Note: the PDK is modified. The flow below ran on ASAP7 with modified .lib files, in which the cells' delays, pin capacitances and power were randomly rescaled. The results are therefore not those of the original ASAP7. The other PDK files (.lef, .gds, wire RC) are unchanged.

`src/rtl/val2_gen_pipe.sv`:
```
// val2_gen_pipe: two-stage pipelined ARM shifter-operand (val2) generator.
//   Stage 1 registers the decoded operand fields; stage 2 performs the shift
//   and registers val2 / shift_carry. Valid/ready handshake on both sides.
// Optional feature macro: VAL2_GEN_REG_SHIFT_EN enables register-specified
//   shifts (amount from val_rs). When undefined, bit4=1 shifts pass val_rm
//   through with carry_in.
// Ports:
//   clk, rst_n            clock, asynchronous active-low reset
//   in_valid / in_ready   input handshake (in_ready is combinational)
//   mem_en, imm           load/store offset mode, immediate-rotate mode
//   shift_operand[11:0]   instruction bits [11:0]
//   val_rm[W-1:0]         Rm value
//   val_rs[7:0]           Rs[7:0], register shift amount
//   carry_in              current C flag
//   out_valid / out_ready output handshake
//   val2[W-1:0]           shifter operand
//   shift_carry           shifter carry-out
module val2_gen_pipe #(
   parameter int unsigned W     = 32,
   parameter int unsigned LOG_W = $clog2(W)
) (
   input  logic          clk,
   input  logic          rst_n,
   input  logic          in_valid,
   output logic          in_ready,
   input  logic          mem_en,
   input  logic          imm,
   input  logic [11:0]   shift_operand,
   input  logic [W-1:0]  val_rm,
   input  logic [7:0]    val_rs,
   input  logic          carry_in,
   output logic          out_valid,
   input  logic          out_ready,
   output logic [W-1:0]  val2,
   output logic          shift_carry
);

`ifdef VAL2_GEN_REG_SHIFT_EN
   localparam bit RegShiftEn = 1'b1;
`else
   localparam bit RegShiftEn = 1'b0;
`endif

   localparam logic [7:0] W8 = 8'(W);

   typedef enum logic [1:0] {SH_LSL, SH_LSR, SH_ASR, SH_ROR} sh_t;

   // Stage 1 registers
   logic          s1_valid_q, s1_valid_d;
   logic          s1_mem_q, s1_imm_q, s1_cin_q;
   logic [11:0]   s1_op_q;
   logic [7:0]    s1_amt_q;
   logic [W-1:0]  s1_rm_q;

   // Stage 2 registers
   logic          out_valid_q, out_valid_d;
   logic [W-1:0]  val2_q, val2_d;
   logic          carry_q, carry_d;

   logic          load1, load2;

   // Handshake: stage 2 drains into the consumer, stage 1 refills behind it
   assign load2    = s1_valid_q && (!out_valid_q || out_ready);
   assign in_ready = !s1_valid_q || load2;
   assign load1    = in_valid && in_ready;

   always_comb begin
      s1_valid_d  = s1_valid_q;
      out_valid_d = out_valid_q;
      if (load1)      s1_valid_d = 1'b1;
      else if (load2) s1_valid_d = 1'b0;
      if (load2)          out_valid_d = 1'b1;
      else if (out_ready) out_valid_d = 1'b0;
   end

   // Stage 1 capture; register-shift amount is captured even when the feature
   // is disabled, stage 2 simply never uses it in that build
   always_ff @(posedge clk or negedge rst_n) begin
      if (!rst_n) begin
         s1_valid_q <= 1'b0;
         s1_mem_q   <= 1'b0;
         s1_imm_q   <= 1'b0;
         s1_cin_q   <= 1'b0;
         s1_op_q    <= '0;
         s1_amt_q   <= '0;
         s1_rm_q    <= '0;
      end else begin
         s1_valid_q <= s1_valid_d;
         if (load1) begin
            s1_mem_q <= mem_en;
            s1_imm_q <= imm;
            s1_cin_q <= carry_in;
            s1_op_q  <= shift_operand;
            s1_amt_q <= shift_operand[4] ? val_rs : 8'({3'b000, shift_operand[11:7]});
            s1_rm_q  <= val_rm;
         end
      end
   end

   // Stage 2 shifter
   sh_t               sh_type;
   logic              reg_sh, rrx;
   logic [7:0]        amt_eff, asr_amt;
   logic [W:0]        lsl_ext, lsr_ext, asr_ext;
   logic [LOG_W-1:0]  ror_r, rot;
   logic [W-1:0]      ror_val, imm8, imm_val;

   always_comb begin
      sh_type = sh_t'(s1_op_q[6:5]);
      reg_sh  = s1_op_q[4];
      amt_eff = s1_amt_q;
      rrx     = 1'b0;
      // Immediate amount 0 encodes LSR/ASR #W and RRX
      if (!reg_sh && (s1_amt_q == 8'd0)) begin
         if (sh_type == SH_LSR || sh_type == SH_ASR) amt_eff = W8;
         if (sh_type == SH_ROR)                      rrx     = 1'b1;
      end
      // Extra bit holds the carry: bit W for LSL, bit 0 for LSR/ASR
      lsl_ext = {1'b0, s1_rm_q} << amt_eff;
      lsr_ext = {s1_rm_q, 1'b0} >> amt_eff;
      asr_amt = (amt_eff > W8) ? W8 : amt_eff;
      asr_ext = $signed({s1_rm_q, 1'b0}) >>> asr_amt;
      ror_r   = amt_eff[LOG_W-1:0];
      ror_val = W'({s1_rm_q, s1_rm_q} >> ror_r);
      rot     = LOG_W'({s1_op_q[11:8], 1'b0});
      imm8    = W'(s1_op_q[7:0]);
      imm_val = W'({imm8, imm8} >> rot);

      val2_d  = s1_rm_q;
      carry_d = s1_cin_q;
      if (s1_mem_q) begin
         val2_d  = W'(s1_op_q);
      end else if (s1_imm_q) begin
         val2_d  = imm_val;
         carry_d = (rot == '0) ? s1_cin_q : imm_val[W-1];
      end else if (reg_sh && !RegShiftEn) begin
         val2_d  = s1_rm_q;
      end else if (rrx) begin
         val2_d  = {s1_cin_q, s1_rm_q[W-1:1]};
         carry_d = s1_rm_q[0];
      end else if (amt_eff != 8'd0) begin
         case (sh_type)
            SH_LSL: begin val2_d = lsl_ext[W-1:0]; carry_d = lsl_ext[W]; end
            SH_LSR: begin val2_d = lsr_ext[W:1];   carry_d = lsr_ext[0]; end
            SH_ASR: begin val2_d = asr_ext[W:1];   carry_d = asr_ext[0]; end
            default: begin
               if (ror_r == '0) begin
                  val2_d  = s1_rm_q;
                  carry_d = s1_rm_q[W-1];
               end else begin
                  val2_d  = ror_val;
                  carry_d = ror_val[W-1];
               end
            end
         endcase
      end
   end

   // Stage 2 output register, held while the consumer stalls
   always_ff @(posedge clk or negedge rst_n) begin
      if (!rst_n) begin
         out_valid_q <= 1'b0;
         val2_q      <= '0;
         carry_q     <= 1'b0;
      end else begin
         out_valid_q <= out_valid_d;
         if (load2) begin
            val2_q  <= val2_d;
            carry_q <= carry_d;
         end
      end
   end

   assign out_valid   = out_valid_q;
   assign val2        = val2_q;
   assign shift_carry = carry_q;

endmodule

```
`config.mk`:
```
export PLATFORM = asap7
export DESIGN_NAME = val2_gen_pipe
export DESIGN_NICKNAME = d
export VERILOG_FILES = /design/src/rtl/val2_gen_pipe.sv
export SDC_FILE = /design/constraint.sdc
export NUM_CORES = 1
export LEC_CHECK = 0
export ABC_AREA = 1
export BUFFER_PORTS_ARGS = -buffer_cell BUFx2_ASAP7_75t_R
export CAP_MARGIN = 15
export CORE_MARGIN = 1.5
export CORE_UTILIZATION = 57
export CORNER = WC
export DETAILED_ROUTE_END_ITERATION = 6
export PLACE_DENSITY = 0.8
export REMOVE_ABC_BUFFERS = 1
export SYNTH_ARGS = -nofsm -noshare
export SYNTH_HDL_FRONTEND = slang
export SYNTH_SLANG_ARGS = --single-unit
export WC_NLDM_LIB_FILES = /design/modified/asap7sc7p5t_AO_RVT_SS_nldm_211120.lib /design/modified/asap7sc7p5t_INVBUF_RVT_SS_nldm_220122.lib /design/modified/asap7sc7p5t_OA_RVT_SS_nldm_211120.lib /design/modified/asap7sc7p5t_SIMPLE_RVT_SS_nldm_211120.lib /design/modified/asap7sc7p5t_SEQ_RVT_SS_nldm_220123.lib
```
`constraint.sdc`:
```
# times in ps, capacitances in fF
create_clock -name clk -period 740 [get_ports clk]
set_input_delay 74 -clock clk [delete_from_list [all_inputs] [get_ports clk]]
set_output_delay 74 -clock clk [all_outputs]
set_load 1 [all_outputs]
```
`asap7_excerpts/config.mk`:
```
# Excerpt of asap7/config.mk
# The design's config.mk overrides what is set with ?=.
export DONT_USE_CELLS          = *x1p*_ASAP7* *xp*_ASAP7*
export DONT_USE_CELLS          += SDF* ICG*
export MIN_ROUTING_LAYER       ?= M2
export MIN_CLK_ROUTING_LAYER   ?= M4
export MAX_ROUTING_LAYER       ?= M7
```
`asap7_excerpts/tech.lef`:
```
# Excerpt of asap7/lef/asap7_tech_1x_201209.lef
LAYER M1
  TYPE ROUTING ;
  DIRECTION VERTICAL ;
  PITCH 0.036 ;
  WIDTH 0.018 ;
END M1
LAYER M2
  TYPE ROUTING ;
  DIRECTION HORIZONTAL ;
  WIDTH 0.018 ;
  PITCH 0.045 0.036 ;
END M2
LAYER M3
  TYPE ROUTING ;
  DIRECTION VERTICAL ;
  PITCH 0.036 ;
  WIDTH 0.018 ;
END M3
LAYER M4
  TYPE ROUTING ;
  DIRECTION HORIZONTAL ;
  PITCH 0.048 ;
  WIDTH 0.024 ;
END M4
LAYER M5
  TYPE ROUTING ;
  DIRECTION VERTICAL ;
  PITCH 0.048 ;
  WIDTH 0.024 ;
END M5
LAYER M6
  TYPE ROUTING ;
  DIRECTION HORIZONTAL ;
  PITCH 0.064 ;
  WIDTH 0.032 ;
END M6
LAYER M7
  TYPE ROUTING ;
  DIRECTION VERTICAL ;
  PITCH 0.064 ;
  WIDTH 0.032 ;
  TYPE ROUTING ;
  DIRECTION VERTICAL ;
END M7
# Excerpt of asap7/lef/asap7sc7p5t_28_R_1x_220121a.lef
SITE asap7sc7p5t
  CLASS CORE ;
  SIZE 0.054 BY 0.270 ;
END asap7sc7p5t
```
`asap7_excerpts/setRC.tcl`:
```
# Excerpt of asap7/setRC.tcl
# Resistance in kohm and capacitance in fF, per um of wire. Final timing uses extracted values instead.
set_layer_rc -layer M2 -resistance 4.62311E-02 -capacitance 1.84542E-01
set_layer_rc -layer M3 -resistance 3.63251E-02 -capacitance 1.53955E-01
set_layer_rc -layer M4 -resistance 2.03083E-02 -capacitance 1.89434E-01
set_layer_rc -layer M5 -resistance 1.93005E-02 -capacitance 1.71593E-01
set_layer_rc -layer M6 -resistance 1.18619E-02 -capacitance 1.76146E-01
set_layer_rc -layer M7 -resistance 1.25311E-02 -capacitance 1.47030E-01
set_wire_rc -signal -resistance 3.23151E-02 -capacitance 1.73323E-01
set_wire_rc -clock -resistance 5.13971E-02 -capacitance 1.44549E-01
```
`asap7_excerpts/modified/cells.lib`:
```
/* Modified .lib (not the original ASAP7 values) */
/* An excerpt, not the whole library; the values are the modified ones that the flow read. Cells:
   for some kinds of gate, the type with the most instances after synthesis of the first run. Some
   cells of the worst setup path after layout of the first run are included. Some of that path's
   arcs have their delay table, with only the index points near the path's slews and loads. Further
   tables are examples, with their first few index points only. All files have the units and
   conditions of the first. Other cells, attributes and tables are omitted. */
/* /design/modified/asap7sc7p5t_AO_RVT_SS_nldm_211120.lib (modified) */
library (asap7sc7p5t_AO_RVT_SS_nldm_211120) {
  delay_model : table_lookup;
  capacitive_load_unit (1,ff);
  leakage_power_unit : "1pW";
  time_unit : "1ps";
  voltage_unit : "1V";
  input_threshold_pct_fall : 50;
  input_threshold_pct_rise : 50;
  nom_voltage : 0.63;
  output_threshold_pct_fall : 50;
  output_threshold_pct_rise : 50;
  slew_lower_threshold_pct_fall : 10;
  slew_lower_threshold_pct_rise : 10;
  slew_upper_threshold_pct_fall : 90;
  slew_upper_threshold_pct_rise : 90;
  lu_table_template (delay_template_7x7_x1) {
    variable_1 : input_net_transition;
    variable_2 : total_output_net_capacitance;
  }
  cell (AO21x1_ASAP7_75t_R) {
    area : 0.08748;
    leakage_power () {
      value : 4228.26;
    }
    pin (Y) {
      direction : output;
      function : "(A1 * A2) + (B)";
      max_capacitance : 46.08;
      timing () {
        related_pin : "A1";
        timing_sense : positive_unate;
        timing_type : combinational;
        cell_rise (delay_template_7x7_x1) {
          index_1 ("5, 10, 20");
          index_2 ("0.72, 1.44, 2.88");
          values ( \
            "34.0973, 41.3529, 54.7207", \
            "35.8421, 43.1021, 56.4679", \
            "39.2169, 46.4295, 59.7997" \
          );
        }
      }
    }
    pin (A1) {
      direction : input;
      capacitance : 0.710018;
      rise_capacitance : 0.710018;
      fall_capacitance : 0.699743;
    }
    pin (A2) {
      direction : input;
      capacitance : 0.728988;
      rise_capacitance : 0.728659;
      fall_capacitance : 0.728988;
    }
    pin (B) {
      direction : input;
      capacitance : 0.730215;
      rise_capacitance : 0.724971;
      fall_capacitance : 0.730215;
    }
  }
}
/* /design/modified/asap7sc7p5t_INVBUF_RVT_SS_nldm_220122.lib (modified) */
library (asap7sc7p5t_INVBUF_RVT_SS_nldm_211120) {
  lu_table_template (delay_template_7x7_x1) {
    variable_1 : input_net_transition;
    variable_2 : total_output_net_capacitance;
  }
  cell (BUFx12f_ASAP7_75t_R) {
    area : 0.26244;
    pin (Y) {
      direction : output;
      function : "A";
      max_capacitance : 368.64;
      timing () {
        related_pin : "A";
        timing_sense : positive_unate;
        timing_type : combinational;
        cell_fall (delay_template_7x7_x1) {
          index_1 ("20, 40");
          index_2 ("11.52, 23.04, 46.08");
          values ( \
            "41.3259, 48.6965, 61.7084", \
            "50.1217, 57.5391, 70.5757" \
          );
        }
      }
    }
    pin (A) {
      direction : input;
      capacitance : 2.21931;
      rise_capacitance : 2.21931;
      fall_capacitance : 2.21832;
    }
  }
  cell (BUFx2_ASAP7_75t_R) {
    area : 0.0729;
    leakage_power () {
      value : 4677.03;
    }
    pin (Y) {
      direction : output;
      function : "A";
      max_capacitance : 92.16;
    }
    pin (A) {
      direction : input;
      capacitance : 0.51663;
      rise_capacitance : 0.51663;
      fall_capacitance : 0.516502;
    }
  }
  cell (INVx1_ASAP7_75t_R) {
    area : 0.04374;
    leakage_power () {
      value : 1265.81;
    }
    pin (Y) {
      direction : output;
      function : "!A";
      max_capacitance : 46.08;
      timing () {
        related_pin : "A";
        timing_sense : negative_unate;
        timing_type : combinational;
        cell_fall (delay_template_7x7_x1) {
          index_1 ("20, 40, 80");
          index_2 ("0.72, 1.44, 2.88");
          values ( \
            "10.9235, 14.1558, 19.8921", \
            "14.7296, 19.2975, 26.1778", \
            "19.8642, 26.449, 36.1028" \
          );
        }
      }
    }
    pin (A) {
      direction : input;
      capacitance : 0.758183;
      rise_capacitance : 0.758183;
      fall_capacitance : 0.757327;
    }
  }
}
/* /design/modified/asap7sc7p5t_OA_RVT_SS_nldm_211120.lib (modified) */
library (asap7sc7p5t_OA_RVT_SS_nldm_211120) {
  lu_table_template (delay_template_7x7_x1) {
    variable_1 : input_net_transition;
    variable_2 : total_output_net_capacitance;
  }
  power_lut_template (power_template_7x7_x1) {
    variable_1 : input_transition_time;
    variable_2 : total_output_net_capacitance;
  }
  cell (OAI21x1_ASAP7_75t_R) {
    area : 0.11664;
    leakage_power () {
      value : 4372.09;
    }
    pin (Y) {
      direction : output;
      function : "(!A1 * !A2) + (!B)";
      max_capacitance : 46.08;
      timing () {
        related_pin : "A2";
        timing_sense : negative_unate;
        timing_type : combinational;
        cell_fall (delay_template_7x7_x1) {
          index_1 ("10, 20, 40");
          index_2 ("1.44, 2.88");
          values ( \
            "14.7798, 20.7762", \
            "17.3375, 23.3055", \
            "21.5926, 28.2979" \
          );
        }
      }
      internal_power () {
        related_pin : "B";
        when : "(!A1 * A2)";
        rise_power (power_template_7x7_x1) {
          index_1 ("5, 10");
          index_2 ("0.72, 1.44");
          values ( \
            "0.17441, 0.176592", \
            "0.17131, 0.173487" \
          );
        }
      }
    }
    pin (A1) {
      direction : input;
      capacitance : 1.15163;
      rise_capacitance : 1.15163;
      fall_capacitance : 1.1407;
    }
    pin (A2) {
      direction : input;
      capacitance : 0.979291;
      rise_capacitance : 0.979291;
      fall_capacitance : 0.977199;
    }
    pin (B) {
      direction : input;
      capacitance : 1.30767;
      rise_capacitance : 1.30664;
      fall_capacitance : 1.30767;
    }
  }
}
/* /design/modified/asap7sc7p5t_SIMPLE_RVT_SS_nldm_211120.lib (modified) */
library (asap7sc7p5t_SIMPLE_RVT_SS_nldm_211120) {
  lu_table_template (delay_template_7x7_x1) {
    variable_1 : input_net_transition;
    variable_2 : total_output_net_capacitance;
  }
  power_lut_template (power_template_7x7_x1) {
    variable_1 : input_transition_time;
    variable_2 : total_output_net_capacitance;
  }
  cell (AND2x2_ASAP7_75t_R) {
    area : 0.08748;
    pin (Y) {
      direction : output;
      function : "(A * B)";
      max_capacitance : 92.16;
      timing () {
        related_pin : "B";
        timing_sense : positive_unate;
        timing_type : combinational;
        cell_rise (delay_template_7x7_x1) {
          index_1 ("20, 40, 80");
          index_2 ("1.44, 2.88");
          values ( \
            "35.82, 41.9965", \
            "42.6784, 48.8297", \
            "52.7218, 59.0547" \
          );
        }
      }
    }
    pin (A) {
      direction : input;
      capacitance : 0.474346;
      rise_capacitance : 0.474346;
      fall_capacitance : 0.463383;
    }
    pin (B) {
      direction : input;
      capacitance : 0.519811;
      rise_capacitance : 0.519281;
      fall_capacitance : 0.519811;
    }
  }
  cell (AND3x1_ASAP7_75t_R) {
    area : 0.08748;
    leakage_power () {
      value : 1990.3;
    }
    pin (Y) {
      direction : output;
      function : "(A * B * C)";
      max_capacitance : 46.08;
    }
    pin (A) {
      direction : input;
      capacitance : 0.581588;
      rise_capacitance : 0.579869;
      fall_capacitance : 0.581588;
    }
    pin (B) {
      direction : input;
      capacitance : 0.541801;
      rise_capacitance : 0.541801;
      fall_capacitance : 0.532103;
    }
    pin (C) {
      direction : input;
      capacitance : 0.540964;
      rise_capacitance : 0.540964;
      fall_capacitance : 0.529392;
    }
  }
  cell (NAND2x1_ASAP7_75t_R) {
    area : 0.08748;
    leakage_power () {
      value : 2794.53;
    }
    pin (Y) {
      direction : output;
      function : "(!A) + (!B)";
      max_capacitance : 46.08;
      timing () {
        related_pin : "A";
        timing_sense : negative_unate;
        timing_type : combinational;
        cell_rise (delay_template_7x7_x1) {
          index_1 ("80, 160");
          index_2 ("1.44, 2.88");
          values ( \
            "40.4983, 51.8174", \
            "55.1093, 70.5007" \
          );
        }
      }
      internal_power () {
        related_pin : "B";
        rise_power (power_template_7x7_x1) {
          index_1 ("5, 10");
          index_2 ("0.72, 1.44");
          values ( \
            "0.125416, 0.129338", \
            "0.120265, 0.125177" \
          );
        }
      }
    }
    pin (A) {
      direction : input;
      capacitance : 1.17462;
      rise_capacitance : 1.17462;
      fall_capacitance : 1.13337;
    }
    pin (B) {
      direction : input;
      capacitance : 1.17404;
      rise_capacitance : 1.17393;
      fall_capacitance : 1.17404;
    }
  }
  cell (NOR2x1_ASAP7_75t_R) {
    area : 0.08748;
    leakage_power () {
      value : 3705.93;
    }
    pin (Y) {
      direction : output;
      function : "(!A * !B)";
      max_capacitance : 46.08;
      timing () {
        related_pin : "B";
        timing_sense : negative_unate;
        timing_type : combinational;
        cell_fall (delay_template_7x7_x1) {
          index_1 ("20, 40");
          index_2 ("1.44, 2.88");
          values ( \
            "19.281, 26.4083", \
            "25.8017, 33.9297" \
          );
        }
      }
    }
    pin (A) {
      direction : input;
      capacitance : 1.22227;
      rise_capacitance : 1.18702;
      fall_capacitance : 1.22227;
    }
    pin (B) {
      direction : input;
      capacitance : 1.24235;
      rise_capacitance : 1.24235;
      fall_capacitance : 1.24011;
    }
  }
  cell (OR2x6_ASAP7_75t_R) {
    area : 0.17496;
    pin (Y) {
      direction : output;
      function : "(A) + (B)";
      max_capacitance : 184.32;
      timing () {
        related_pin : "A";
        timing_sense : positive_unate;
        timing_type : combinational;
        cell_rise (delay_template_7x7_x1) {
          index_1 ("20, 40, 80, 160");
          index_2 ("2.88, 5.76");
          values ( \
            "31.0449, 35.0335", \
            "38.0206, 41.9853", \
            "49.3401, 53.4978", \
            "65.1548, 69.6778" \
          );
        }
      }
    }
    pin (A) {
      direction : input;
      capacitance : 0.968353;
      rise_capacitance : 0.968353;
      fall_capacitance : 0.967596;
    }
    pin (B) {
      direction : input;
      capacitance : 0.95376;
      rise_capacitance : 0.938238;
      fall_capacitance : 0.95376;
    }
  }
  cell (OR3x1_ASAP7_75t_R) {
    area : 0.08748;
    leakage_power () {
      value : 2559.71;
    }
    pin (Y) {
      direction : output;
      function : "(A) + (B) + (C)";
      max_capacitance : 46.08;
    }
    pin (A) {
      direction : input;
      capacitance : 0.560163;
      rise_capacitance : 0.560163;
      fall_capacitance : 0.559408;
    }
    pin (B) {
      direction : input;
      capacitance : 0.521121;
      rise_capacitance : 0.514395;
      fall_capacitance : 0.521121;
    }
    pin (C) {
      direction : input;
      capacitance : 0.521652;
      rise_capacitance : 0.51254;
      fall_capacitance : 0.521652;
    }
  }
  cell (TIEHIx1_ASAP7_75t_R) {
    area : 0.04374;
    leakage_power () {
      value : 1.59121;
    }
    pin (H) {
      direction : output;
      function : "1";
    }
  }
  cell (XNOR2x2_ASAP7_75t_R) {
    area : 0.16038;
    leakage_power () {
      value : 5543.13;
    }
    pin (Y) {
      direction : output;
      function : "(A * B) + (!A * !B)";
      max_capacitance : 92.16;
      timing () {
        related_pin : "A";
        timing_sense : positive_unate;
        timing_type : combinational;
        when : "B";
        cell_rise (delay_template_7x7_x1) {
          index_1 ("5, 10, 20");
          index_2 ("1.44, 2.88, 5.76");
          values ( \
            "35.1262, 41.6088, 52.8095", \
            "36.584, 43.0688, 54.2707", \
            "39.4571, 45.9301, 57.1354" \
          );
        }
      }
    }
    pin (A) {
      direction : input;
      capacitance : 1.11872;
      rise_capacitance : 1.11771;
      fall_capacitance : 1.11872;
    }
    pin (B) {
      direction : input;
      capacitance : 1.0649;
      rise_capacitance : 1.0649;
      fall_capacitance : 0.959324;
    }
  }
}
/* /design/modified/asap7sc7p5t_SEQ_RVT_SS_nldm_220123.lib (modified) */
library (asap7sc7p5t_SEQ_RVT_SS_nldm_220123) {
  lu_table_template (delay_template_7x7) {
    variable_1 : input_net_transition;
    variable_2 : total_output_net_capacitance;
  }
  power_lut_template (passive_power_template_7x1) {
    variable_1 : input_transition_time;
  }
  cell (DFFASRHQNx1_ASAP7_75t_R) {
    area : 0.37908;
    leakage_power () {
      value : 9930.89;
    }
    pin (QN) {
      direction : output;
      function : "IQN";
      max_capacitance : 46.08;
      timing () {
        related_pin : "CLK";
        timing_sense : non_unate;
        timing_type : rising_edge;
        cell_fall (delay_template_7x7) {
          index_1 ("20, 40, 80");
          index_2 ("2.88, 5.76");
          values ( \
            "133.508, 158.573", \
            "141.943, 166.991", \
            "155.428, 180.501" \
          );
        }
      }
    }
    pin (CLK) {
      direction : input;
      capacitance : 0.429642;
      rise_capacitance : 0.429642;
      fall_capacitance : 0.429062;
      internal_power () {
        when : "(!D * !RESETN * !SETN * !QN)";
        rise_power (passive_power_template_7x1) {
          index_1 ("5, 10, 20");
          values ( \
            "0.216513, 0.21491, 0.21237" \
          );
        }
      }
    }
    pin (D) {
      direction : input;
      capacitance : 0.522533;
      rise_capacitance : 0.522533;
      fall_capacitance : 0.516476;
    }
    pin (RESETN) {
      direction : input;
      capacitance : 0.696985;
      rise_capacitance : 0.696985;
      fall_capacitance : 0.694055;
    }
    pin (SETN) {
      direction : input;
      capacitance : 1.01615;
      rise_capacitance : 1.01615;
      fall_capacitance : 1.01564;
    }
    ff (IQN,IQNN) {
      clear : "!SETN";
      clocked_on : "CLK";
      next_state : "!D";
      preset : "!RESETN";
    }
  }
}
```
Results with the modified .lib:
# After elaboration in Yosys (flattened, before gate mapping)
# Cells that the tools add are included.
[word_totals]
ff_bits = 90
in_bits = 59
out_inout_bits = 35
wordCells = 60
[op_classes]
n_lt_le_gt_ge = 1
eq_ne = 3
shift = 5
n_mux = 25
n_reduce_logical = 16
[ops]
columns = ["operator", "n"]
rows = [
  ["32-bit 2-to-1 mux", 6],
  ["32-bit one-hot mux with 3 select lines", 1],
  ["64-bit by 5-bit >> shifter with 32-bit output", 1],
  ["40-bit by 5-bit >> shifter with 32-bit output", 1],
  ["32-bit by 8-bit << shifter with 33-bit output", 1],
  ["33-bit by 8-bit >> shifter with 33-bit output", 1],
  ["33-bit by 8-bit >>> shifter with 33-bit output", 1],
  ["8-bit 2-to-1 mux", 4],
  ["1-bit 2-to-1 mux", 13],
  ["8-bit by 6-bit greater-than comparator with 1-bit output, second input constant", 1],
  ["8-bit logical NOT", 1],
  ["8-bit nonzero test", 1],
  ["5-bit logical NOT", 1],
  ["2-bit == test, second input constant", 2],
  ["4-bit logical NOT", 1],
  ["2-bit nonzero test", 2],
  ["1-bit logical AND", 3],
  ["1-bit logical NOT", 3],
  ["1-bit logical OR", 3],
  ["1-bit one-hot mux with 3 select lines", 1],
  ["2-bit by 1-bit == test with 1-bit output, second input constant", 1],
  ["2-bit logical NOT", 1],
]

# Logic depth before layout (Yosys ltp)
# Gate-level depths: netlist of the first run.
[depth]
word_depth = 13
depth_mapped = 26
mapped_depth_nobuf = 24

# Least setup slack after synthesis of the first run
# No wires, ideal clock.
[synth_timing]
kind = "register to register"
startpoint = "register s1_amt_q[7]"
endpoint = "register val2_q[14] (netlist: val2[14])"
setup_time_ps = 48.9
t_arrival_ps = 769.5
path_slack_ps = -78.4
path_stages_with_launch = 24
synth_period_minus_slack_ps = 818.4
path_cell_list = "DFFASRHQNx1 BUFx12f NAND2x2 INVx3 NAND2x2 OA31x2 OAI21x1 BUFx12f NOR2x2 BUFx6f NAND2x1 OA21x2 OAI21x1 INVx1 OAI21x1 AO21x1 NOR2x1 OAI21x1 INVx1 OAI21x1 INVx1 OAI21x1 INVx1 OAI21x1"
[synth_via]
elab_chain_len = 12
word_cells_on_any_way = 20
classes_between = "1 x order compare; 4 x shift; 11 x mux; 4 x reduce/logical"
[synth_rtl]
columns = ["element", "line_no", "rtl"]
rows = [
  ["start: declaration", "52", "logic [7:0] s1_amt_q;"],
  ["start signal: assignment", "94", "s1_amt_q <= shift_operand[4] ? val_rs : 8'({3'b000, shift_operand[11:7]});"],
  ["8-bit logical NOT", "114", "if (!reg_sh && (s1_amt_q == 8'd0)) begin"],
  ["1-bit logical AND", "114", ""],
  ["8-bit 2-to-1 mux", "114", ""],
  ["8-bit by 6-bit greater-than comparator with 1-bit output", "121", "asr_amt = (amt_eff > W8) ? W8 : amt_eff;"],
  ["8-bit 2-to-1 mux", "121", ""],
  ["33-bit by 8-bit >>> shifter with 33-bit output", "122", "asr_ext = $signed({s1_rm_q, 1'b0}) >>> asr_amt;"],
  ["32-bit one-hot mux with 3 select lines", "142", "case (sh_type)"],
  ["32-bit 2-to-1 mux", "141", "end else if (amt_eff != 8'd0) begin"],
  ["32-bit 2-to-1 mux *", "138", "end else if (rrx) begin"],
  ["32-bit 2-to-1 mux *", "136", "end else if (reg_sh && !RegShiftEn) begin"],
  ["32-bit 2-to-1 mux *", "133", "end else if (s1_imm_q) begin"],
  ["32-bit 2-to-1 mux *", "131", "if (s1_mem_q) begin"],
  ["end signal: assignment", "168", "val2_q <= val2_d;"],
  ["end: declaration", "57", "logic [W-1:0] val2_q, val2_d;"],
]
# Every way passes the cells marked *; elsewhere a longest branch is shown, timed or not.
# A chain may end at the register's enable or synchronous reset.

# Final worst setup path of the first run
[layout_timing]
startpoint = "register s1_amt_q[0]"
endpoint = "register val2_q[17] (netlist: val2[17])"
# The elaborated chain is that of the path after synthesis.

# Cells and area after synthesis of the first run, for the excerpt's cell types
[synth_cell_usage]
columns = ["lib_cell", "n", "area_um2"]
rows = [
  ["INVx1", 408, 17.846],
  ["OAI21x1", 309, 36.042],
  ["NAND2x1", 302, 26.419],
  ["AO21x1", 246, 21.520],
  ["NOR2x1", 155, 13.559],
  ["BUFx2", 112, 8.165],
  ["AND3x1", 96, 8.398],
  ["DFFASRHQNx1", 90, 34.117],
  ["AND2x2", 66, 5.774],
  ["OR3x1", 52, 4.549],
  ["BUFx12f", 4, 1.050],
  ["OR2x6", 1, 0.175],
  ["XNOR2x2", 1, 0.160],
  ["TIEHIx1", 1, 0.044],
  ["other types (26)", 330, 39.614],
  ["all cells", 2173, 217.432],
]

# Worst setup path after layout of the first run, arc by arc
# Extracted parasitics: loads include the wires, and delays are computed at the effective capacitance, not at the whole load.
[layout_launch]
kind = "register to register"
launch_clk_at_ps = 138.1
[layout_arcs]
columns = ["lib_cell", "pins", "edges", "input_wire_delay_ps", "input_slew_ps", "fanout", "output_load_fF", "arc_delay_ps", "t_out_ps"]
rows = [
  ["DFFASRHQNx1", "CLK -> QN", "rise -> fall", 0.0, 58.9, 3, 4.18, 159.3, 297.4],
  ["NAND2x1", "A -> Y", "fall -> rise", 0.6, 91.7, 1, 2.11, 48.0, 346.0],
  ["OR2x6", "A -> Y", "rise -> rise", 0.5, 53.9, 3, 3.80, 43.1, 389.6],
  ["OA31x2", "A2 -> Y", "rise -> rise", 0.5, 18.2, 2, 1.96, 41.3, 431.4],
  ["OAI21x1", "A1 -> Y", "rise -> fall", 0.1, 24.2, 2, 4.06, 28.6, 460.1],
  ["BUFx6f", "A -> Y", "fall -> fall", 1.1, 45.8, 4, 8.93, 54.5, 515.7],
  ["BUFx12f", "A -> Y", "fall -> fall", 2.0, 32.0, 12, 14.80, 47.2, 565.0],
  ["NOR3x1", "A -> Y", "fall -> rise", 3.7, 31.0, 2, 2.01, 29.0, 597.7],
  ["INVx1", "A -> Y", "rise -> fall", 0.1, 49.7, 1, 1.58, 21.7, 619.4],
  ["NAND2x1", "B -> Y", "fall -> rise", 0.2, 23.1, 1, 1.61, 22.5, 642.2],
  ["NOR2x1", "B -> Y", "rise -> fall", 0.2, 36.6, 2, 2.17, 28.7, 671.1],
  ["OAI21x1", "A2 -> Y", "fall -> rise", 0.1, 32.3, 1, 1.64, 26.3, 697.5],
  ["NAND2x1", "B -> Y", "rise -> fall", 0.2, 35.2, 2, 3.57, 28.9, 726.7],
  ["NAND2x1", "B -> Y", "fall -> rise", 1.3, 39.6, 1, 0.76, 21.4, 749.4],
  ["AND2x2", "B -> Y", "rise -> rise", 0.1, 32.3, 2, 2.44, 44.2, 793.7],
  ["OAI21x1", "A2 -> Y", "rise -> fall", 0.3, 28.1, 1, 1.48, 19.2, 813.1],
  ["NAND3x1", "B -> Y", "fall -> rise", 0.1, 28.3, 1, 2.50, 34.5, 847.7],
  ["INVx1", "A -> Y", "rise -> fall", 0.7, 51.2, 1, 1.03, 18.4, 866.9],
  ["OAI21x1", "A2 -> Y", "fall -> rise", 0.0, 18.9, 1, 3.22, 32.6, 899.5],
  ["INVx1", "A -> Y", "rise -> fall", 0.8, 56.4, 1, 1.37, 21.7, 922.0],
  ["OAI21x1", "A2 -> Y", "fall -> rise", 0.1, 22.7, 1, 1.36, 22.4, 944.6],
  ["INVx1", "A -> Y", "rise -> fall", 0.2, 65.4, 1, 1.16, 21.5, 966.3],
  ["OAI21x1", "A2 -> Y", "fall -> rise", 0.1, 22.6, 1, 0.64, 17.9, 984.4],
]
[layout_path_end]
t_arrival_ps = 984.4
required_ps = 842.3
path_slack_ps = -142.1

Results with the modified .lib:
==> results.py, run 1 <==
metrics = {
    "clock_tree": {
        "cts_root_buf": "BUFx4",
        "cts_buffer_depth": 2,
        "ctsHtreeMaxLevel": 3,
        "cts_sinks": 90,
        "cts_buffers": 9,
        "cts_tree": "done",
        "clk_pin_slew_worst_paths_ps": 60,
        "clk_latency_ps": 140,
    },
    "power_and_ir_drop": {
        "ir_drop_uv": 1300,
        "powerDensity_nw_per_um2": 3890,
        "p_leak_nw": 7010,
    },
    "sta": {
        "drv_slew": 0,
        "setup_viol_count_final": 33,
        "rsz0062_at_grt": "true",
        "fin_worst_skew_ps": 9.44,
        "fmaxAchievable_mhz": 1130,
        "worst_pin_slew_ps": 264,
        "finalWorstPathRequiredPeriod_ps": 882,
        "worst_slack_ps": -142,
        "min_period_over_period": 1.19,
        "relSlewSlack": 0.175,
        "finalHoldViolations": 0,
    },
    "logic_synthesis": {
        "yosysWarnings": 1,
        "synth_area_leaders": "OAI21x1 (17%), DFFASRHQNx1 (16%), NAND2x1 (12%), AO21x1 (9.9%), INVx1 (8.2%)",
        "synth_cells": 2173,
        "yosys-top-cells-count": "INVx1 (408), OAI21x1 (309), NAND2x1 (302), AO21x1 (246), NOR2x1 (155)",
        "postSynthAreaPerCell_um2": 0.100,
        "synth_seq_area_share": 0.157,
        "synth-seq-cells": 90,
        "synth.distinct_cells": 40,
        "yosysTopAreaCellShare": 0.166,
        "synth.largest_area_cell": "OAI21x1",
        "synth_area_um2": 217,
        "synth.most_common_cell": "INVx1",
        "async_flop_share": 1.00,
        "yosys_most_used_dff": "DFFASRHQNx1",
    },
    "floorplanning": {
        "initial_core_util": 0.582,
        "placementRows": 71,
        "die_y_um": 22.5,
        "dieArea_um2": 508,
        "core_area_um2": 374,
        "pin_count": 94,
        "die_w_um": 22.5,
    },
    "setup_path": {
        "critical_path.max_fanout": 12,
        "critical_path_required_ps": 842,
        "critPathKind": "reg2reg",
        "cp-start-kind": "register",
        "arrival_ps": 984,
        "rrSetupSlack_ps": -142,
        "worst_setup_path_end_kind": "register",
    },
    "placed_design": {
        "routabilityCongestion": 0.722,
        "placed_area_um2": 250,
        "portBuffers": 93,
        "post-dp-hpwl_um": 5770,
    },
    "global_route": {
        "grt_pass1_wl_um": 10600,
        "overflow": 0,
        "grt_max_degree": 53,
        "grt_pass1_vias": 19100,
        "grt_usage": 0.166,
    },
    "route": {
        "m4_length_um": 1360,
        "wl_m2_um": 1980,
        "first_iter_violations": 513,
        "wl_per_cell_um": 2.61,
        "wirelength_um": 7300,
        "ant_nets": 0,
        "wl_m3_um": 3570,
        "vias": 21900,
        "detail_route.first_pass.iterations": 5,
        "vias_per_cell": 7.84,
        "drc_errors": 0,
    },
    "finish": {
        "nets": 2711,
        "ff_latch_area_um2": 34.1,
        "synthToLayoutAreaGrowth_pct": 20.5,
        "drive_above_1_share": 0.303,
        "final_core_util": 0.701,
        "multi_input_area_um2": 153,
        "fillerInstances": 1783,
        "postLayoutCellArea_um2": 262,
        "antennaDiodeCount": 0,
    },
    "job": {
        "maxCapViolations": 0,
    },
    "outcome": {
        "failed_checks": "setup timing",
        "status": "finished, violations left",
    },
    "hold_path": {
        "holdCritPathClass": "in2reg",
    },
}
## flip-flops by register name, summed over array words and instances (netlist names)
name,count
s1_rm_q,32
shift_carry,1
out_valid,1
s1_amt_q,8
s1_imm_q,1
val2,32
s1_valid_q,1
s1_op_q,12
s1_cin_q,1
s1_mem_q,1
## worst max-delay path, cell delays in order, from the launching register on
cell         delay, ps
DFFASRHQNx1        159
NAND2x1             48
OR2x6               43
OA31x2              41
OAI21x1             29
BUFx6f              54
BUFx12f             47
NOR3x1              29
INVx1               22
NAND2x1             23
NOR2x1              29
OAI21x1             26
NAND2x1             29
NAND2x1             21
AND2x2              44
OAI21x1             19
NAND3x1             34
INVx1               18
OAI21x1             33
INVx1               22
OAI21x1             22
INVx1               22
OAI21x1             18
## kinds of logic after synthesis
family	synth area share
xor gates and xnor gates	0.000738
DFF	0.157
buffers and inverters	0.146
other	0.000201
AOI/OAI and AO/OA	0.366
and+or+nand+nor	0.330
## per-layer routing
layer | vias up | global-route usage | part of all wire
M1 | 7886 | - | -
M2 | 11300 | 0.345 | 0.27
M5 | 29 | 0.0490 | 0.048
M3 | 2427 | 0.346 | 0.49
M6 | 4 | 0 | 0.0052
M7 | - | 0.00155 | 0.00096
M4 | 320 | 0.0661 | 0.19
## cells in the final DEF (no fill, tap or decap), types with 4 or more instances in the layout
cell	Yosys	final
INVx1	408	396
BUFx2	112	380
OAI21x1	309	309
NAND2x1	302	301
AO21x1	246	238
NOR2x1	155	151
OA21x2	96	96
AND3x1	96	94
DFFASRHQNx1	90	90
TIEHIx1	1	90
BUFx6f	9	65
AND2x2	66	63
BUFx3	18	60
OR3x1	52	52
NAND3x1	39	37
AO22x1	27	23
OR2x2	21	21
OA211x2	20	20
NOR3x1	16	16
AOI21x1	14	14
OAI22x1	12	12
BUFx4	5	10
BUFx5	3	10
INVx2	3	9
AO221x1	9	9
BUFx4f	4	9
AO21x2	0	8
NOR2x2	4	8
AO32x1	8	8
BUFx12f	4	8
OR4x1	7	7
INVx3	2	6
INVx4	1	6
NAND2x2	4	5
AO22x2	0	4
## report_power, final
part           internal [mW]  switching (mW)  total [mW]
sequential             0.125          0.0220       0.147
combinational          0.262           0.539       0.808
clock                 0.0167          0.0474      0.0641
total                  0.403           0.609        1.02
## repair_timing
action,in CTS,in global routing
cloned,6,0
endpoints found under the setup margin,33,33
resized for setup,95,33
pin swaps,16,20
endpoints found under the hold margin,116,0
setup buffers,12,13
hold buffers,57,0
## path summary, 6_finish.rpt
check                      cells after the start          end        start
hold / removal                                 3  s1_amt_q[7]    val_rs[7]
hold reg to reg                                1     val2[19]     val2[19]
max in group asynchronous                      4  s1_rm_q[29]        rst_n
min in group asynchronous                      3   s1_op_q[9]        rst_n
setup reg to reg                              22     val2[17]  s1_amt_q[0]
setup / recovery                              22     val2[17]  s1_amt_q[0]
## area by class of cell
cell class,count,area share
multi-input cells,1513,0.582
repair buffers,534,0.180
flip-flops and latches,90,0.130
inverters,414,0.0709
well taps,142,0.0158
tie cells,90,0.0150
clock buffers,10,0.00417
clock inverters,6,0.00211
## stage by stage
step	hold WS [ps]	TNS (ps)	worst slack, ps	instances	total power [mW]
after floorplan	39.5	-62372	-1826	2107	0.748
after global placement	101	-3492	-135	2695	0.895
after detailed placement	101	-3863	-148	2695	0.906
after CTS	4.19	-2795	-106	2786	0.986
after global routing	1.40	-4048	-147	2799	1.04
final	3.67	-3734	-142	2799	1.02
(Power assumes the default switching activity.)
==> run 2: changes to the inputs <==
Settings changed: CORE_MARGIN 1.5 to 3.
Results with the modified .lib:
==> results.py, run 2 (same netlist as run 1, synthesis figures left out) <==
metrics = {
    "sta": {
        "finalHoldViolations": 0,
        "finalWorstPathRequiredPeriod_ps": 884,
        "whs_ps": 3.58,
        "setup_viol_count_final": 33,
        "worst_pin_slew_ps": 251,
        "fin_worst_skew_ps": 11.5,
        "relSlewSlack": 0.214,
        "rsz0062_at_grt": "true",
        "min_period_over_period": 1.19,
        "fmaxAchievable_mhz": 1130,
        "worst_slack_ps": -144,
        "drv_slew": 0,
    },
    "route": {
        "wirelength_um": 7250,
        "vias_per_cell": 7.78,
        "drc_errors": 0,
        "first_iter_violations": 543,
        "detail_route.first_pass.iterations": 5,
        "ant_nets": 0,
        "wl_per_cell_um": 2.62,
        "vias": 21500,
    },
    "power_and_ir_drop": {
        "power_mw": 1.01,
        "powerDensity_nw_per_um2": 3880,
        "p_leak_nw": 6880,
        "ir_drop_uv": 1520,
    },
    "global_route": {
        "overflow": 0,
        "grt_max_degree": 54,
        "grt_pass1_vias": 19000,
        "grt_usage": 0.129,
        "grt_pass1_wl_um": 10600,
    },
    "floorplanning": {
        "pin_count": 94,
        "die_y_um": 25.5,
        "initial_core_util": 0.582,
        "core_area_um2": 374,
        "dieArea_um2": 652,
        "placementRows": 71,
        "die_w_um": 25.5,
    },
    "clock_tree": {
        "cts_buffers": 9,
        "ctsHtreeMaxLevel": 3,
        "clk_latency_ps": 141,
        "cts_tree": "done",
        "clk_pin_slew_worst_paths_ps": 56,
        "cts_buffer_depth": 2,
        "cts_root_buf": "BUFx4",
        "cts_sinks": 90,
    },
    "setup_path": {
        "critPathKind": "reg2reg",
        "worst_setup_path_end_kind": "register",
        "critical_path.max_fanout": 7,
        "arrival_ps": 983,
        "r2r_cells": 22,
        "cp-start-kind": "register",
        "critical_path_required_ps": 839,
    },
    "finish": {
        "nets": 2678,
        "drive_above_1_share": 0.301,
        "antennaDiodeCount": 0,
        "final_cell_mix": "INVx1 (395), BUFx2 (360), OAI21x1 (309)",
        "synthToLayoutAreaGrowth_pct": 19.3,
        "fillerInstances": 1776,
        "layout_commonest_cell": "INVx1",
        "multi_input_area_um2": 153,
        "ff_latch_area_um2": 34.1,
    },
    "hold_path": {
        "whs_path_depth": 3,
        "holdCritPathClass": "in2reg",
    },
    "job": {
        "maxCapViolations": 0,
    },
    "outcome": {
        "failed_checks": "setup timing",
        "status": "finished, violations left",
    },
    "placed_design": {
        "routabilityCongestion": 0.727,
        "portBuffers": 93,
        "post-dp-hpwl_um": 5800,
    },
}
run 2: metrics by stage:
step,worst slack (ps),cells,setup TNS [ps],utilization,instance area [um2]
2_1_floorplan,-1826,2107,-62372,-,208
3_3_place_gp,-116,2666,-2903,0.661,247
3_5_place_dp,-129,2666,-3186,0.661,247
4_1_cts,-101,2761,-2488,0.691,258
5_1_grt,-151,2766,-4094,0.694,259
6_report,-144,2766,-3635,0.694,259
run 2: final cells by class:
| cell class | instances | share of cell area |
|---|---|---|
| timing repair inverter | 1 | 0.000281 |
| clock inverter | 5 | 0.00163 |
| tie | 90 | 0.0152 |
| tap | 142 | 0.0160 |
| sequential | 90 | 0.132 |
| timing repair buffer | 500 | 0.170 |
| inverter | 414 | 0.0714 |
| clock buffer | 11 | 0.00500 |
| multi-input combinational | 1513 | 0.589 |
run 2: metal layers:
metal  vias up  wire [um]  global-route usage
M7           -          8             0.00129
M6           2         39           0.0000932
M5          33        380              0.0417
M4         289       1390              0.0608
M3        2238       3430               0.259
M2       11100       2000               0.268
M1        7821          -                   -
run 2: final timing paths:
check                         endpoint  slack, ps   startpoint
setup / recovery              val2[12]       -144  s1_amt_q[0]
hold / removal             s1_amt_q[6]          4    val_rs[6]
setup reg to reg              val2[12]       -144  s1_amt_q[0]
hold reg to reg               val2[19]        101     val2[19]
max in group asynchronous  s1_amt_q[6]        561        rst_n
min in group asynchronous  s1_rm_q[15]         17        rst_n
run 2: where the power goes:
group	total [mW]	internal [mW]	leakage, nW	switching (mW)
Combinational	0.794	0.256	6310	0.532
Clock	0.0655	0.0189	67.6	0.0466
Sequential	0.148	0.125	504	0.0229
Total	1.01	0.400	6880	0.601
run 2: timing repair:
| action | in CTS | in global routing |
|---|---|---|
| setup buffers | 22 | 3 |
| setup endpoints to repair | 33 | 33 |
| hold buffers | 55 | 1 |
| cloned | 2 | 1 |
| endpoints found under the hold margin | 104 | 1 |
| pin swaps | 46 | 25 |
run 2: worst max-delay path, stage by stage, from the launching register on:
cell	delay, ps
DFFASRHQNx1	146
BUFx3	60
NAND2x1	22
OR2x6	38
OA31x2	40
OAI21x1	18
BUFx6f	51
NOR2x2	42
BUFx3	58
AND2x2	47
OAI21x1	18
INVx1	17
OR3x1	42
NAND3x1	23
NAND2x1	25
OAI21x1	21
OAI21x1	30
INVx1	19
OAI21x1	31
INVx1	24
OAI21x1	25
INVx1	21
OAI21x1	17
==> run 3: changes to the inputs <==
Settings changed: CORE_ASPECT_RATIO set to 0.5, CTS_CLUSTER_DIAMETER set to 20.
Results with the modified .lib:
==> results.py, run 3 (same netlist as run 1, synthesis figures left out) <==
metrics = {
    "setup_path": {
        "crit_chain": "NAND2x1, OR2x6, OA31x2, OAI21x1, BUFx6f, NOR2x2, BUFx10, AO21x1, NAND3x1, AND3x1, OAI21x1, OAI21x1, INVx1, OAI21x1, INVx1, OAI21x1, INVx1, OAI21x1",
        "cp_slowest_cell": "DFFASRHQNx1",
        "worst_setup_path_end_kind": "register",
        "critPathMaxStageDelay_ps": 158,
        "rrSetupSlack_ps": -163,
        "worst-path-buf-inv": 5,
        "cpMostUsedCell": "OAI21x1",
        "critical_path.max_fanout": 16,
        "arrival_ps": 981,
        "cp_top_family": "compound AO/OA/AOI/OAI gates",
        "cp-start-kind": "register",
        "path_depth": 18,
        "critical_path_required_ps": 818,
        "critPathKind": "reg2reg",
        "r2r_cells": 18,
    },
    "route": {
        "wirelength_um": 7650,
        "vias_per_cell": 8.04,
        "vias": 21800,
        "wl_m2_um": 2070,
        "wl_m3_um": 3320,
        "detail_route.first_pass.iterations": 6,
        "ant_nets": 0,
        "drc_errors": 0,
        "first_iter_violations": 600,
        "m4_length_um": 1780,
        "wl_per_cell_um": 2.82,
    },
    "sta": {
        "drv_slew": 0,
        "rsz0062_at_grt": "true",
        "fin_worst_skew_ps": 9.59,
        "relSlewSlack": 0.239,
        "worst_slack_ps": -163,
        "worst_pin_slew_ps": 244,
        "min_period_over_period": 1.22,
        "setup_viol_count_final": 33,
        "finalWorstPathRequiredPeriod_ps": 903,
        "fmaxAchievable_mhz": 1110,
        "finalHoldViolations": 0,
    },
    "finish": {
        "final_cell_mix": "INVx1 (392), BUFx2 (310), OAI21x1 (309)",
        "drive_above_1_share": 0.285,
        "final_cells": 2713,
        "layout_commonest_cell": "INVx1",
        "nets": 2642,
        "synthToLayoutAreaGrowth_pct": 18.9,
        "antennaDiodeCount": 0,
    },
    "global_route": {
        "grt_max_degree": 50,
        "grt_pass1_vias": 18400,
        "overflow": 0,
        "grt_pass1_wl_um": 10700,
        "grt_usage": 0.131,
    },
    "placed_design": {
        "portBuffers": 93,
        "post-dp-hpwl_um": 5970,
        "dp_cells": 2655,
        "routabilityCongestion": 0.726,
        "post-place-ws_ps": -145,
    },
    "job": {
        "maxCapViolations": 0,
    },
    "clock_tree": {
        "cts_tree": "done",
        "ctsHtreeMaxLevel": 3,
        "clk_latency_ps": 116,
        "cts_buffers": 9,
        "cts_buffer_depth": 2,
        "clk_pin_slew_worst_paths_ps": 42,
        "cts_root_buf": "BUFx8",
        "cts_sinks": 90,
    },
    "power_and_ir_drop": {
        "ir_drop_uv": 1570,
        "powerDensity_nw_per_um2": 3990,
        "power_mw": 1.03,
        "p_leak_nw": 7020,
    },
    "hold_path": {
        "holdCritPathClass": "in2async",
    },
    "floorplanning": {
        "core_area_um2": 373,
        "pin_count": 94,
        "dieArea_um2": 666,
        "placementRows": 50,
        "die_w_um": 33.6,
        "initial_core_util": 0.584,
        "die_y_um": 19.8,
    },
    "outcome": {
        "failed_checks": "setup timing",
        "status": "finished, violations left",
    },
}
-- run 3: where the power goes --
part / total, mW / internal (mW) / switching [mW]
sequential: 0.147 / 0.125 / 0.0215
combinational: 0.810 / 0.257 / 0.547
clock: 0.0750 / 0.0281 / 0.0468
-- run 3: area by class of cell --
cell class	count	area, um2
repair buffers	463	42.7
clock buffers	11	1.95
multi-input cells	1513	153
well taps	126	3.67
repair inverters	2	0.175
tie cells	90	3.94
inverters	414	18.6
fillers	1786	114
flip-flops and latches	90	34.1
clock inverters	4	0.335
-- run 3: path summary, 6_finish.rpt --
kind,from,end
max,s1_amt_q[3],val2[9]
min,rst_n,s1_amt_q[0]
min in group clk,out_ready,out_valid
max in group asynchronous,rst_n,val2[4]
min reg2reg,val2[19],val2[19]
max reg2reg,s1_amt_q[3],val2[9]
-- run 3: what timing repair did --
item	in CTS	in global routing
pin swaps	37	39
gates cloned	6	3
setup buffers	19	10
hold endpoints to repair	46	0
resized for setup	90	37
endpoints found under the setup margin	33	33
hold buffers	5	0
-- run 3: through the flow --
| stage | instance area (um2) | hold WS [ps] | TNS (ps) | util |
|---|---|---|---|---|
| 3_3_place_gp | 248 | 101 | -3470 | 0.665 |
| 3_5_place_dp | 248 | 100 | -3686 | 0.665 |
| 5_1_grt | 258 | 8.76 | -4284 | 0.694 |
| 2_1_floorplan | 208 | 39.5 | -62372 | - |
| 4_1_cts | 256 | 5.80 | -3207 | 0.687 |
| 6_report | 258 | 7.37 | -4228 | 0.694 |
-- run 3: per-layer routing --
metal	part of all wire	vias to the layer above	global-route usage
M7	0	-	0
M6	0.013	0	0.00580
M5	0.050	74	0.0385
M4	0.23	412	0.0952
M3	0.43	2552	0.238
M2	0.27	11000	0.267
M1	-	7746	-
